`src/rtl/multicycle_ctrl_pkg.sv`:
```
// Shared definitions for the multi-cycle controller: state encoding, opcode map
// and AU function codes.
package multicycle_ctrl_pkg;

    typedef enum logic [2:0] {
        StIdle   = 3'd0,
        StFetch  = 3'd1,
        StDecode = 3'd2,
        StExec   = 3'd3,
        StMem    = 3'd4,
        StIo     = 3'd5,
        StHalt   = 3'd6
    } state_e;

    localparam logic [3:0] OpMova       = 4'd0;
    localparam logic [3:0] OpMovb       = 4'd1;
    localparam logic [3:0] OpMovc       = 4'd2;
    localparam logic [3:0] OpMovd       = 4'd3;
    localparam logic [3:0] OpAdd        = 4'd4;
    localparam logic [3:0] OpSub        = 4'd5;
    localparam logic [3:0] OpJmp        = 4'd6;
    localparam logic [3:0] OpJg         = 4'd7;
    localparam logic [3:0] OpIn         = 4'd8;
    localparam logic [3:0] OpOut        = 4'd9;
    localparam logic [3:0] OpMovi       = 4'd10;
    localparam logic [3:0] OpHalt       = 4'd11;
    localparam logic [3:0] OpIllegalMin = 4'd12;

    localparam logic [3:0] AcNone = 4'b0000;
    localparam logic [3:0] AcMova = 4'b0100;
    localparam logic [3:0] AcAdd  = 4'b1000;
    localparam logic [3:0] AcSub  = 4'b1001;

    // States that wait on a ram_rdy / io_rdy handshake and are subject to timeout.
    function automatic logic is_handshake_state(state_e s);
        return (s == StFetch) || (s == StMem) || (s == StIo);
    endfunction

endpackage

```
`src/rtl/wait_timer.sv`:
```
// Handshake wait counter: counts low-handshake cycles and flags the cycle in
// which the count reaches TO_MAX (TO_MAX must be at least 1).
module wait_timer #(
    parameter int unsigned TO_MAX = 15
) (
    input  logic clk,
    input  logic rst_n,
    input  logic clr,
    input  logic en,
    output logic expire
);

    localparam int unsigned W = $clog2(TO_MAX + 1);
    localparam logic [W-1:0] Last = W'(TO_MAX - 1);

    logic [W-1:0] cnt_q, cnt_d;

    // This cycle would be the TO_MAX-th consecutive cycle without a handshake.
    assign expire = en && (cnt_q == Last);

    always_comb begin
        cnt_d = cnt_q;
        if (clr) begin
            cnt_d = '0;
        end else if (en && !expire) begin
            cnt_d = cnt_q + W'(1);
        end
    end

    always_ff @(posedge clk or negedge rst_n) begin
        if (!rst_n) begin
            cnt_q <= '0;
        end else begin
            cnt_q <= cnt_d;
        end
    end

endmodule

```
`src/rtl/multicycle_ctrl.sv`:
```
// Multi-cycle instruction controller: fetch/decode/execute sequencing with RAM/IO
// handshakes, handshake timeout, sticky fault flags and a retired-instruction count.
module multicycle_ctrl
    import multicycle_ctrl_pkg::*;
#(
    parameter int unsigned OPW    = 4,
    parameter int unsigned TO_MAX = 15,
    parameter int unsigned CNT_W  = 16
) (
    input  logic             clk,
    input  logic             rst_n,
    input  logic [OPW-1:0]   op,
    input  logic             gf,
    input  logic             ram_rdy,
    input  logic             io_rdy,
    input  logic             resume,
    output logic             ld_pc,
    output logic             in_pc,
    output logic             ld_ir,
    output logic             ram_re,
    output logic             ram_we,
    output logic             s1,
    output logic             s2,
    output logic             reg_we,
    output logic             au_en,
    output logic             g_en,
    output logic             in_en,
    output logic             out_en,
    output logic             s0,
    output logic [3:0]       ac,
    output logic             halted,
    output logic             illegal,
    output logic             timeout,
    output logic [2:0]       state,
    output logic [CNT_W-1:0] retired
);

    state_e           state_q, state_d;
    logic [OPW-1:0]   op_q, op_d;
    logic             illegal_q, illegal_d;
    logic             timeout_q, timeout_d;
    logic [CNT_W-1:0] retired_q;
    logic             retire;
    logic             hs;
    logic             tmr_en;
    logic             tmr_clr;
    logic             expire;

    function automatic state_e decode_target(logic [OPW-1:0] v);
        state_e tgt;
        tgt = StExec;
        if (v >= OPW'(OpIllegalMin)) begin
            tgt = StHalt;
        end else begin
            case (v)
                OPW'(OpHalt):                tgt = StHalt;
                OPW'(OpMovb), OPW'(OpMovc):  tgt = StMem;
                OPW'(OpIn), OPW'(OpOut):     tgt = StIo;
                default:                     tgt = StExec;
            endcase
        end
        return tgt;
    endfunction

    assign hs      = (state_q == StIo) ? io_rdy : ram_rdy;
    assign tmr_en  = is_handshake_state(state_q) && !hs;
    assign tmr_clr = (state_d != state_q);

    wait_timer #(
        .TO_MAX (TO_MAX)
    ) u_wait_timer (
        .clk    (clk),
        .rst_n  (rst_n),
        .clr    (tmr_clr),
        .en     (tmr_en),
        .expire (expire)
    );

    always_comb begin
        state_d   = state_q;
        op_d      = op_q;
        illegal_d = illegal_q;
        timeout_d = timeout_q;
        retire    = 1'b0;
        unique case (state_q)
            StIdle: state_d = StFetch;
            StFetch, StMem, StIo: begin
                // Completion has priority over an expiring wait count.
                if (hs) begin
                    state_d = (state_q == StFetch) ? StDecode : StFetch;
                    retire  = (state_q != StFetch);
                end else if (expire) begin
                    state_d   = StHalt;
                    timeout_d = 1'b1;
                end
            end
            StDecode: begin
                op_d      = op;
                state_d   = decode_target(op);
                illegal_d = illegal_q | (op >= OPW'(OpIllegalMin));
            end
            StExec: begin
                state_d = StFetch;
                retire  = 1'b1;
            end
            StHalt: begin
                if (resume) begin
                    state_d   = StFetch;
                    illegal_d = 1'b0;
                    timeout_d = 1'b0;
                end
            end
            default: state_d = StIdle;
        endcase
    end

    always_ff @(posedge clk or negedge rst_n) begin
        if (!rst_n) begin
            state_q   <= StIdle;
            op_q      <= '0;
            illegal_q <= 1'b0;
            timeout_q <= 1'b0;
            retired_q <= '0;
        end else begin
            state_q   <= state_d;
            op_q      <= op_d;
            illegal_q <= illegal_d;
            timeout_q <= timeout_d;
            if (retire) begin
                retired_q <= retired_q + CNT_W'(1);
            end
        end
    end

    always_comb begin
        ld_pc  = 1'b0;
        in_pc  = 1'b0;
        ld_ir  = 1'b0;
        ram_re = 1'b0;
        ram_we = 1'b0;
        s1     = 1'b0;
        s2     = 1'b0;
        reg_we = 1'b0;
        au_en  = 1'b0;
        g_en   = 1'b0;
        in_en  = 1'b0;
        out_en = 1'b0;
        s0     = 1'b1;
        ac     = AcNone;
        case (state_q)
            StFetch: begin
                ram_re = 1'b1;
                ld_ir  = ram_rdy;
                in_pc  = ram_rdy;
            end
            StExec: begin
                case (op_q)
                    OPW'(OpMova): begin
                        reg_we = 1'b1;
                        au_en  = 1'b1;
                        ac     = AcMova;
                    end
                    OPW'(OpMovd): begin
                        reg_we = 1'b1;
                        s0     = 1'b0;
                    end
                    OPW'(OpAdd): begin
                        reg_we = 1'b1;
                        au_en  = 1'b1;
                        ac     = AcAdd;
                    end
                    OPW'(OpSub): begin
                        reg_we = 1'b1;
                        au_en  = 1'b1;
                        g_en   = 1'b1;
                        ac     = AcSub;
                    end
                    OPW'(OpMovi): reg_we = 1'b1;
                    OPW'(OpJmp):  ld_pc  = 1'b1;
                    OPW'(OpJg):   ld_pc  = gf;
                    default: ;
                endcase
            end
            StMem: begin
                if (op_q == OPW'(OpMovb)) begin
                    s2     = 1'b1;
                    ram_we = 1'b1;
                end else begin
                    s1     = 1'b1;
                    ram_re = 1'b1;
                    reg_we = ram_rdy;
                end
            end
            StIo: begin
                if (op_q == OPW'(OpIn)) begin
                    in_en  = 1'b1;
                    reg_we = io_rdy;
                end else begin
                    au_en  = 1'b1;
                    out_en = 1'b1;
                end
            end
            default: ;
        endcase
    end

    assign halted  = (state_q == StHalt);
    assign illegal = illegal_q;
    assign timeout = timeout_q;
    assign state   = state_q;
    assign retired = retired_q;

endmodule

```
`config.mk`:
```
export PLATFORM = ihp-sg13g2
export DESIGN_NAME = multicycle_ctrl
export DESIGN_NICKNAME = d
export VERILOG_FILES = /design/src/rtl/multicycle_ctrl_pkg.sv /design/src/rtl/wait_timer.sv /design/src/rtl/multicycle_ctrl.sv
export SDC_FILE = /design/constraint.sdc
export NUM_CORES = 1
export LEC_CHECK = 0
export BUFFER_PORTS_ARGS = -buffer_cell sg13g2_buf_4
export CAP_MARGIN = 40
export CORE_MARGIN = 20
export CORE_UTILIZATION = 50
export CTS_BUF_LIST = sg13g2_buf_8
export CTS_CLUSTER_DIAMETER = 60
export DETAILED_ROUTE_END_ITERATION = 10
export MAX_ROUTING_LAYER = Metal4
export PLACE_DENSITY_LB_ADDON = 0.1
export SLEW_MARGIN = 0
export SYNTH_ARGS = -nofsm -noshare
export SYNTH_HDL_FRONTEND = slang
export SYNTH_SLANG_ARGS = --single-unit
```
`constraint.sdc`:
```
create_clock -name clk -period 1.1 [get_ports clk]
set_input_delay 0.11 -clock clk [delete_from_list [all_inputs] [get_ports clk]]
set_output_delay 0.11 -clock clk [all_outputs]
set_load 0.01 [all_outputs]
```
==> results.sh, run 1 <==
export IMPL_io_pin_count=49
export IMPL_cts_tree="built"
export IMPL_finalHoldViolCount=0
export IMPL_ys_types=35
export IMPL_port_buffers=47
export IMPL_yosysSeqAreaShare=0.434
export IMPL_via_per_inst=5.81
export IMPL_ant_nets=0
export IMPL_leakage_nw=140
export IMPL_syn_to_final_growth_pct=36.1
export IMPL_relSlewSlack=0.905
export IMPL_post_place_ws_ps=-38.1
export IMPL_cts_clk_slew_worst_paths_ps=20
export IMPL_syn_inst=197
export IMPL_grt_max_degree=9
export IMPL_drv_slew=0
export IMPL_rsz0062_at_grt="true"
export IMPL_avgSynthCellArea_um2=16.6
export IMPL_drc=0
export IMPL_nWellTaps=0
export IMPL_firstDrtPassIters=4
export IMPL_wirelength_um=6800
export IMPL_crit_type="register to output pin"
export IMPL_die_h_um=121
export IMPL_core_area_um2=6100
export IMPL_antenna_found_initial=0
export IMPL_highest_layer="Metal4"
export IMPL_metal4_length_um=124
export IMPL_drv_cap=0
export IMPL_finalWorstSetupSlack_ps=-0.242
export IMPL_critPathMaxFanout=5
export IMPL_fill_cells=273
export IMPL_hold_class="input pin to register"
export IMPL_hold_buffers=0
export IMPL_layout_min_cycle_time_ps=1100
export IMPL_drt_iter0_drc=138
export IMPL_ys_flop_type="dfrbpq_1"
export IMPL_synth_warnings=1
export IMPL_status="finished, violations left"
export IMPL_dieWidth_um=121
export IMPL_max_vdd_ir_drop_uv=7620
export IMPL_dpl_hpwl_um=5400
export IMPL_violations="negative setup slack"
export IMPL_wl_metal2_um=3720
export IMPL_start_util=0.537
export IMPL_layout_drive_gt1_share=0.356
export IMPL_fin_worst_skew_ps=2.56
export IMPL_synth_nets=207
export IMPL_routed_wl_metal3_um=2960
export IMPL_finalPower_mw=4.56
export IMPL_grt_pass1_vias=1682
export IMPL_finalCritPeriodShare=1.00
export IMPL_htree_levels=3
export IMPL_end_kind="output pin"
export IMPL_cp_required_ps=990
export IMPL_gp_congestion=0.591
export IMPL_cts_buffers=9
export IMPL_fin_nets=290
export IMPL_synth_seq_cells=29
export IMPL_root_buffer="buf_8"
export IMPL_n_antenna_cell=0
export IMPL_arrival_ps=990
export IMPL_drv_fanout=0
export IMPL_dieArea_um2=14600
export IMPL_wire_per_inst_um=24.2
export IMPL_track_usage=0.0929
export IMPL_vias=1634
export IMPL_fmax_ghz=0.909
export IMPL_ctsLongestPathBuffers=2
export IMPL_gr_total_overflow=0
export IMPL_setup_viol=1
export IMPL_start_kind="register"
export IMPL_cts_sinks=29
export IMPL_p_per_area_nw_per_um2=1020
export IMPL_clk_latency_ps=160
export IMPL_grt_first_pass_wirelength_um=10700
export IMPL_fin_setup_tns_ps=-0.242
export IMPL_tightest_slew_ps=239
export IMPL_num_rows=20
export IMPL_netlist_area_um2=3270
[final timing paths]
kind                       slack, ps     endpoint   startpoint  cells past startpoint
hold / removal                   130      op_q[2]        op[2]                      3
hold reg to reg                  280  retired[15]  retired[15]                      1
max in group asynchronous        660  retired[12]        rst_n                      2
min in group asynchronous        140   retired[5]        rst_n                      1
setup / recovery                -0.2        ac[0]     state[0]                      5
setup reg to reg                  20   retired[8]     state[0]                      6
[worst max-delay path, stage by stage (launching register included)]
cell and delay, ps:
dfrbpq_2 200, nor2b_2 140, nand2_2 110, nor4_2 130, and2_2 170, buf_8 80
[layout by cell type (no fill, tap or decap)]
master    count
dfrbpq_1     23
xor2_1       12
nor2_1        8
o21ai_1      12
nor2b_2       5
buf_2         6
nand3_1       8
buf_8        14
a22oi_1       4
nand3b_1      6
nor3_1        3
a21o_1        2
nand2b_1      6
tielo         1
xnor2_1       8
mux2_1        4
nor4_2        7
a21oi_2       1
buf_4        46
nor3_2        9
nand2_2       2
nand4_1       2
and4_1        4
inv_1        15
a221oi_1      1
nor2_2        3
dfrbpq_2      6
or2_1         4
a21oi_1       7
and2_1        6
or3_1         5
and3_1        1
nor2b_1       1
and2_2        1
nand2_1      13
buf_1        25
[cell type report]
type                       instances  area, µm²  share of cell area
multi-input combinational        145       1700               0.382
sequential                        29       1430               0.321
timing repair buffer              82       1020               0.229
clock buffer                       9        212              0.0477
inverter                          12       65.3              0.0147
clock inverter                     3       16.3             0.00367
tie                                1       7.26             0.00163
[power breakdown]
part           total (mW)  internal, mW  switching, mW
clock               0.908         0.606          0.301
combinational        1.64         0.838          0.804
sequential           2.01          1.81          0.204
[sequential cells by signal, indices dropped and copies added (netlist names)]
name,flops
state,3
retired,16
timeout,1
illegal,1
op_q,4
u_wait_timer.cnt_q,4
[through the flow]
| step | cells | hold slack (ps) | util | instance area [µm²] |
|---|---|---|---|---|
| after detailed placement | 260 | 274 | 0.663 | 4040 |
| after global placement | 260 | 274 | 0.663 | 4040 |
| after floorplan | 197 | 206 | - | 3280 |
| after CTS | 279 | 117 | 0.716 | 4360 |
| after global routing | 281 | 133 | 0.731 | 4450 |
| final | 281 | 126 | 0.731 | 4450 |
[metal layers]
metal / GRT usage / vias up
Metal1: - / 866
Metal2: 0.177 / 741
Metal3: 0.0998 / 27
Metal4: 0 / 0
Metal5: - / -
[Yosys cell counts, types with 2 or more instances]
master    number  area share
mux2_1         4       0.022
a21o_1         2      0.0078
nand2b_1       6       0.017
nand3b_1       6       0.023
buf_2          2      0.0055
nand3_1        8       0.022
and4_1         4       0.018
o21ai_1       12       0.033
nor3_2         7       0.035
a21oi_1        8       0.022
dfrbpq_1      29        0.43
a22oi_1        4       0.013
and2_1         7       0.019
buf_1          5       0.011
inv_1         12       0.020
xor2_1        12       0.053
nor2b_1        5       0.014
nor2_1        10       0.022
xnor2_1        8       0.035
nor4_2         6       0.040
nand2_1       14       0.031
nand4_1        2      0.0067
or3_1          5       0.019
nor3_1         5       0.014
or2_1          4       0.011
[kinds of logic (layout without fill, tap and decap cells)]
group,Yosys count,in the layout,synth area share
AOI/OAI and AO/OA,27,27,0.0809
xor gates and xnor gates,20,20,0.0887
DFF,29,29,0.434
other,1,1,0.00222
buffers and inverters,22,106,0.0621
muxes,4,4,0.0222
and+or+nand+nor,94,94,0.310
[repair_timing]
item                       CTS  global route
setup endpoints to repair   18            22
gates resized for setup      9            15
setup buffers                7             2
pin swaps                    4             6
No activity file was read; power rests on OpenSTA's default activity.
==> inputs of run 2 (changes only) <==
--- a/config.mk
+++ b/config.mk
@@ -7,2 +7,3 @@
 export LEC_CHECK = 0
+export ABC_AREA = 1
 export BUFFER_PORTS_ARGS = -buffer_cell sg13g2_buf_4
@@ -10,3 +11,3 @@
 export CORE_MARGIN = 20
-export CORE_UTILIZATION = 50
+export CORE_UTILIZATION = 35
 export CTS_BUF_LIST = sg13g2_buf_8
==> constraint.sdc (replaced) <==
create_clock -name clk -period 1.1 [get_ports clk]
set_input_delay 0.22 -clock clk [delete_from_list [all_inputs] [get_ports clk]]
set_output_delay 0.22 -clock clk [all_outputs]
set_load 0.01 [all_outputs]
==> results.sh, run 2 <==
export IMPL_root_buffer="buf_8"
export IMPL_final_cell_mix="buf_1 (70), buf_4 (44), inv_1 (36)"
export IMPL_tightest_slew_ps=237
export IMPL_synth_top_area_cell="dfrbpq_1"
export IMPL_r2r_setup_slack_ps=-150
export IMPL_n_antenna_cell=0
export IMPL_end_kind="output pin"
export IMPL_port_buffers=47
export IMPL_avgSynthCellArea_um2=14.1
export IMPL_cp_required_ps=880
export IMPL_nWellTaps=0
export IMPL_synth_warnings=1
export IMPL_grt_pass1_vias=1815
export IMPL_post_place_ws_ps=-106
export IMPL_firstDrtPassIters=4
export IMPL_die_h_um=133
export IMPL_grt_max_degree=9
export IMPL_io_pin_count=49
export IMPL_via_per_inst=4.82
export IMPL_metal4_length_um=118
export IMPL_routed_wl_metal3_um=2960
export IMPL_synth_most_common_cell="inv_1"
export IMPL_cts_buffers=9
export IMPL_vias=1754
export IMPL_start_kind="register"
export IMPL_ys_types=26
export IMPL_ctsLongestPathBuffers=2
export IMPL_gr_total_overflow=0
export IMPL_synthTopCellsByCount="inv_1 (34), nand2_1 (33), dfrbpq_1 (29), nor2_1 (19), nand3_1 (17)"
export IMPL_dieWidth_um=133
export IMPL_dieArea_um2=17700
export IMPL_fin_nets=369
export IMPL_layout_min_cycle_time_ps=1260
export IMPL_fmax_ghz=0.794
export IMPL_ys_flop_type="dfrbpq_1"
export IMPL_relSlewSlack=0.905
export IMPL_netlist_area_um2=3030
export IMPL_gp_congestion=0.613
export IMPL_cts_sinks=29
export IMPL_hold_class="input pin to asynchronous set/reset pin"
export IMPL_cp_cell_sequence="nand2_2, nor2_2, nand2_1, o21ai_1, buf_2, nand2_2, inv_4, buf_8, buf_8"
export IMPL_wire_per_inst_um=19.4
export IMPL_status="finished, violations left"
export IMPL_clk_latency_ps=170
export IMPL_htree_levels=3
export IMPL_setup_viol=25
export IMPL_finalCritPeriodShare=1.14
export IMPL_grt_first_pass_wirelength_um=10900
export IMPL_dpl_cell_area_um2=4290
export IMPL_wl_metal2_um=3980
export IMPL_path_delay_family="buffers and inverters"
export IMPL_antenna_found_initial=0
export IMPL_crit_path_top_delay_cell="dfrbpq_2"
export IMPL_drv_fanout=0
export IMPL_cts_tree="built"
export IMPL_drv_cap=0
export IMPL_syn_to_final_growth_pct=63.6
export IMPL_synth_seq_cells=29
export IMPL_critPathMaxFanout=3
export IMPL_leakage_nw=232
export IMPL_finalHoldViolCount=0
export IMPL_yosysSeqAreaShare=0.469
export IMPL_finalWorstSetupSlack_ps=-159
export IMPL_track_usage=0.0790
export IMPL_ant_nets=0
export IMPL_drc=0
export IMPL_fin_area_um2=4960
export IMPL_layout_drive_gt1_share=0.393
export IMPL_synth_top_area_share=0.469
export IMPL_drt_iter0_drc=74
export IMPL_placed_cells=329
export IMPL_wirelength_um=7060
export IMPL_synth_nets=225
export IMPL_cts_clk_slew_worst_paths_ps=30
export IMPL_num_rows=23
export IMPL_final_common_cell="buf_1"
export IMPL_p_per_area_nw_per_um2=1060
export IMPL_synthTopCellsByArea="dfrbpq_1 (47%), nand2_1 (7.9%), xnor2_1 (6.7%)"
export IMPL_fin_worst_skew_ps=5.22
export IMPL_fin_setup_tns_ps=-2460
export IMPL_path_buf_inv=4
export IMPL_violations="negative setup slack"
export IMPL_start_util=0.376
export IMPL_core_area_um2=8050
export IMPL_rsz0062_at_grt="true"
export IMPL_dpl_hpwl_um=5410
export IMPL_drv_slew=0
export IMPL_fin_cells=364
export IMPL_crit_type="register to output pin"
export IMPL_arrival_ps=1040
export IMPL_largest_reg_flops=16
export IMPL_syn_inst=215
export IMPL_max_vdd_ir_drop_uv=9390
export IMPL_max_stage_delay_ps=210
## run 2: changes by cell type after synthesis, moves of 5 or more
cell / previous run / this run
nand2_1: 14 / 33
or3_1: 5 / 0
nor4_2: 6 / 0
nand2b_1: 6 / 1
nand3_1: 8 / 17
xor2_1: 12 / 3
nand3b_1: 6 / 0
nor2_1: 10 / 19
xnor2_1: 8 / 14
nor3_1: 5 / 13
inv_1: 12 / 34
nor3_2: 7 / 1
## run 2: kinds of logic after synthesis
| logic type | after synthesis | synth area share |
|---|---|---|
| simple gates | 110 | 0.314 |
| buf+inv | 40 | 0.0778 |
| flops | 29 | 0.469 |
| compound gates | 18 | 0.0557 |
| xor+xnor | 17 | 0.0814 |
| other cells | 1 | 0.00240 |
## run 2: worst paths after layout
check	from	cells after the start	to
setup / recovery	state[2]	9	in_pc
hold / removal	rst_n	1	retired[9]
setup reg to reg	state[2]	12	u_wait_timer.cnt_q[3]
hold reg to reg	retired[8]	1	retired[8]
max in group asynchronous	rst_n	2	retired[1]
min in group clk	retired[8]	1	retired[8]
## run 2: area by class of cell
cell class / count / area, µm²
fillers: 435 / 3100
clock buffers: 9 / 212
clock inverters: 7 / 38.1
tie cells: 1 / 7.26
flip-flops and latches: 29 / 1450
inverters: 36 / 227
multi-input cells: 145 / 1550
repair buffers: 137 / 1470
## run 2: report_power, final
part           internal, mW  switching [mW]  total, mW
sequential             1.92           0.166       2.08
clock                 0.618           0.332      0.950
combinational          1.11            1.10       2.21
total                  3.64            1.60       5.24
## run 2: per-stage QoR
step	hold slack [ps]	util	power (mW)
6_report	254	0.615	5.24
5_1_grt	247	0.615	5.55
4_1_cts	249	0.590	5.05
3_5_place_dp	292	0.532	3.85
3_3_place_gp	292	0.532	3.82
2_1_floorplan	290	-	2.96
## run 2: layer usage
| layer | GRT usage | vias up | part of all wire |
|---|---|---|---|
| Metal2 | 0.141 | 741 | 0.56 |
| Metal4 | 0 | 0 | 0.017 |
| Metal1 | - | 996 | - |
| Metal3 | 0.0914 | 17 | 0.42 |
| Metal5 | - | - | 0 |
## run 2: timing repair
| item | in CTS | in global routing |
|---|---|---|
| hold buffers | 0 | 0 |
| setup endpoints to repair | 27 | 38 |
| gates resized for setup | 34 | 27 |
| pin swaps | 9 | 17 |
| setup buffers | 6 | 17 |
==> inputs of run 3 (changes only) <==
CORE_UTILIZATION = 49   (was 35)
==> results.sh, run 3 (synthesized netlist as in run 2, its figures left out) <==
export IMPL_arrival_ps=1400
export IMPL_finalWorstSetupSlack_ps=-243
export IMPL_dieArea_um2=14100
export IMPL_htree_levels=3
export IMPL_grt_pass1_vias=1868
export IMPL_vias=1898
export IMPL_firstDrtPassIters=4
export IMPL_crit_path_top_delay_cell="dfrbpq_2"
export IMPL_fin_area_um2=4990
export IMPL_routed_wl_metal3_um=2920
export IMPL_ant_nets=0
export IMPL_fin_cells=370
export IMPL_relSlewSlack=0.904
export IMPL_gr_total_overflow=0
export IMPL_tightest_slew_ps=241
export IMPL_fmax_ghz=0.745
export IMPL_grt_first_pass_wirelength_um=11300
export IMPL_drv_slew=0
export IMPL_start_kind="register"
export IMPL_cts_buffers=9
export IMPL_core_area_um2=5910
export IMPL_final_common_cell="buf_1"
export IMPL_cp_required_ps=1150
export IMPL_root_buffer="buf_8"
export IMPL_layout_min_cycle_time_ps=1340
export IMPL_finalCritPeriodShare=1.22
export IMPL_r2r_cells=12
export IMPL_fin_worst_skew_ps=3.33
export IMPL_metal4_length_um=242
export IMPL_crit_type="register to register"
export IMPL_wl_metal2_um=4520
export IMPL_critPathMaxFanout=3
export IMPL_drv_cap=0
export IMPL_via_per_inst=5.13
export IMPL_cts_sinks=29
export IMPL_p_per_area_nw_per_um2=1060
export IMPL_wire_per_inst_um=20.7
export IMPL_cts_clk_slew_worst_paths_ps=30
export IMPL_drv_fanout=0
export IMPL_track_usage=0.101
export IMPL_fin_nets=375
export IMPL_placed_cells=336
export IMPL_io_pin_count=49
export IMPL_dpl_hpwl_um=5400
export IMPL_wirelength_um=7670
export IMPL_end_kind="register"
export IMPL_drc=0
export IMPL_fin_setup_tns_ps=-3890
export IMPL_setup_viol=31
export IMPL_drt_iter0_drc=123
export IMPL_rsz0062_at_grt="true"
export IMPL_layout_drive_gt1_share=0.386
export IMPL_die_h_um=119
export IMPL_hold_class="input pin to asynchronous set/reset pin"
export IMPL_max_vdd_ir_drop_uv=16000
export IMPL_largest_reg_flops=16
export IMPL_cp_common_cell="nand2_2"
export IMPL_r2r_start="state[1]"
export IMPL_cp_cell_sequence="inv_4, nand2_2, nor2_2, nand2_2, o21ai_1, nand2b_2, nand2_2, nand3_1, nand2b_2, nor3_2, buf_1, nor2b_1"
export IMPL_gp_congestion=0.632
export IMPL_finalHoldViolCount=0
export IMPL_port_buffers=47
export IMPL_timing_rr_end="retired[4]"
export IMPL_num_rows=20
export IMPL_grt_max_degree=9
export IMPL_max_stage_delay_ps=190
export IMPL_status="finished, violations left"
export IMPL_antenna_found_initial=0
export IMPL_start_util=0.512
export IMPL_n_antenna_cell=0
export IMPL_final_cell_mix="buf_1 (75), buf_4 (46), inv_1 (36)"
export IMPL_leakage_nw=103
export IMPL_nWellTaps=0
export IMPL_hold_ws_ps=263
export IMPL_syn_to_final_growth_pct=64.7
export IMPL_ctsLongestPathBuffers=2
export IMPL_dieWidth_um=119
export IMPL_hold_buffers=0
export IMPL_violations="negative setup slack"
export IMPL_cts_tree="built"
export IMPL_dpl_cell_area_um2=4340
export IMPL_clk_latency_ps=170
export IMPL_r2r_setup_slack_ps=-240
==> run 3: changes by cell type in the layout (fill, tap and decap cells not counted), moves of 2 or more <==
cell	delta
buf_1	+5
buf_4	+2
nor2_1	+2
nor2_2	-2
==> run 3: routing by layer <==
layer,GRT usage,share of wire
Metal2,0.200,0.59
Metal3,0.103,0.38
Metal4,0.00103,0.032
Metal5,-,0
==> run 3: critical path: cells and delay by family, from the launching register on <==
kind / cells / cell delay [ps]
and+or+nand+nor: 9 / 820
DFF: 1 / 190
buffers and inverters: 2 / 130
AOI/OAI and AO/OA: 1 / 100
==> run 3: area by class of cell <==
class | instances | area [µm²]
clock buffer | 9 | 212
clock inverter | 7 | 38.1
fill | 231 | 925
inverter | 36 | 227
multi-input combinational | 145 | 1550
sequential | 29 | 1450
tie | 1 | 7.26
timing repair buffer | 143 | 1510
==> run 3: report_power, final <==
part / switching [mW] / total (mW) / internal (mW)
clock: 0.332 / 0.950 / 0.618
combinational: 1.14 / 2.27 / 1.13
sequential: 0.177 / 2.09 / 1.92
total: 1.65 / 5.31 / 3.67
==> run 3: worst max path at each step <==
stage                     startpoint                     to  cells past startpoint
final                       state[1]             retired[4]                     12
after global routing        state[1]             retired[5]                     11
after CTS                   state[1]                  in_pc                     10
after detailed placement    state[1]  u_wait_timer.cnt_q[3]                     12
after global placement         op[3]  u_wait_timer.cnt_q[1]                     12
after floorplan             state[1]             retired[5]                     11
==> run 3: what timing repair did <==
action / in CTS / in global routing
setup endpoints to repair: 27 / 38
pin swaps: 11 / 19
setup buffers: 11 / 16
gates resized for setup: 25 / 36
==> run 3: metrics by stage <==
step / util / total power [mW] / setup WS, ps
final: 0.844 / 5.31 / -243
after global placement: 0.733 / 3.81 / -82.7
after global routing: 0.844 / 5.59 / -348
after CTS: 0.808 / 5.00 / -170
after floorplan: - / 2.96 / -175
after detailed placement: 0.733 / 3.86 / -160
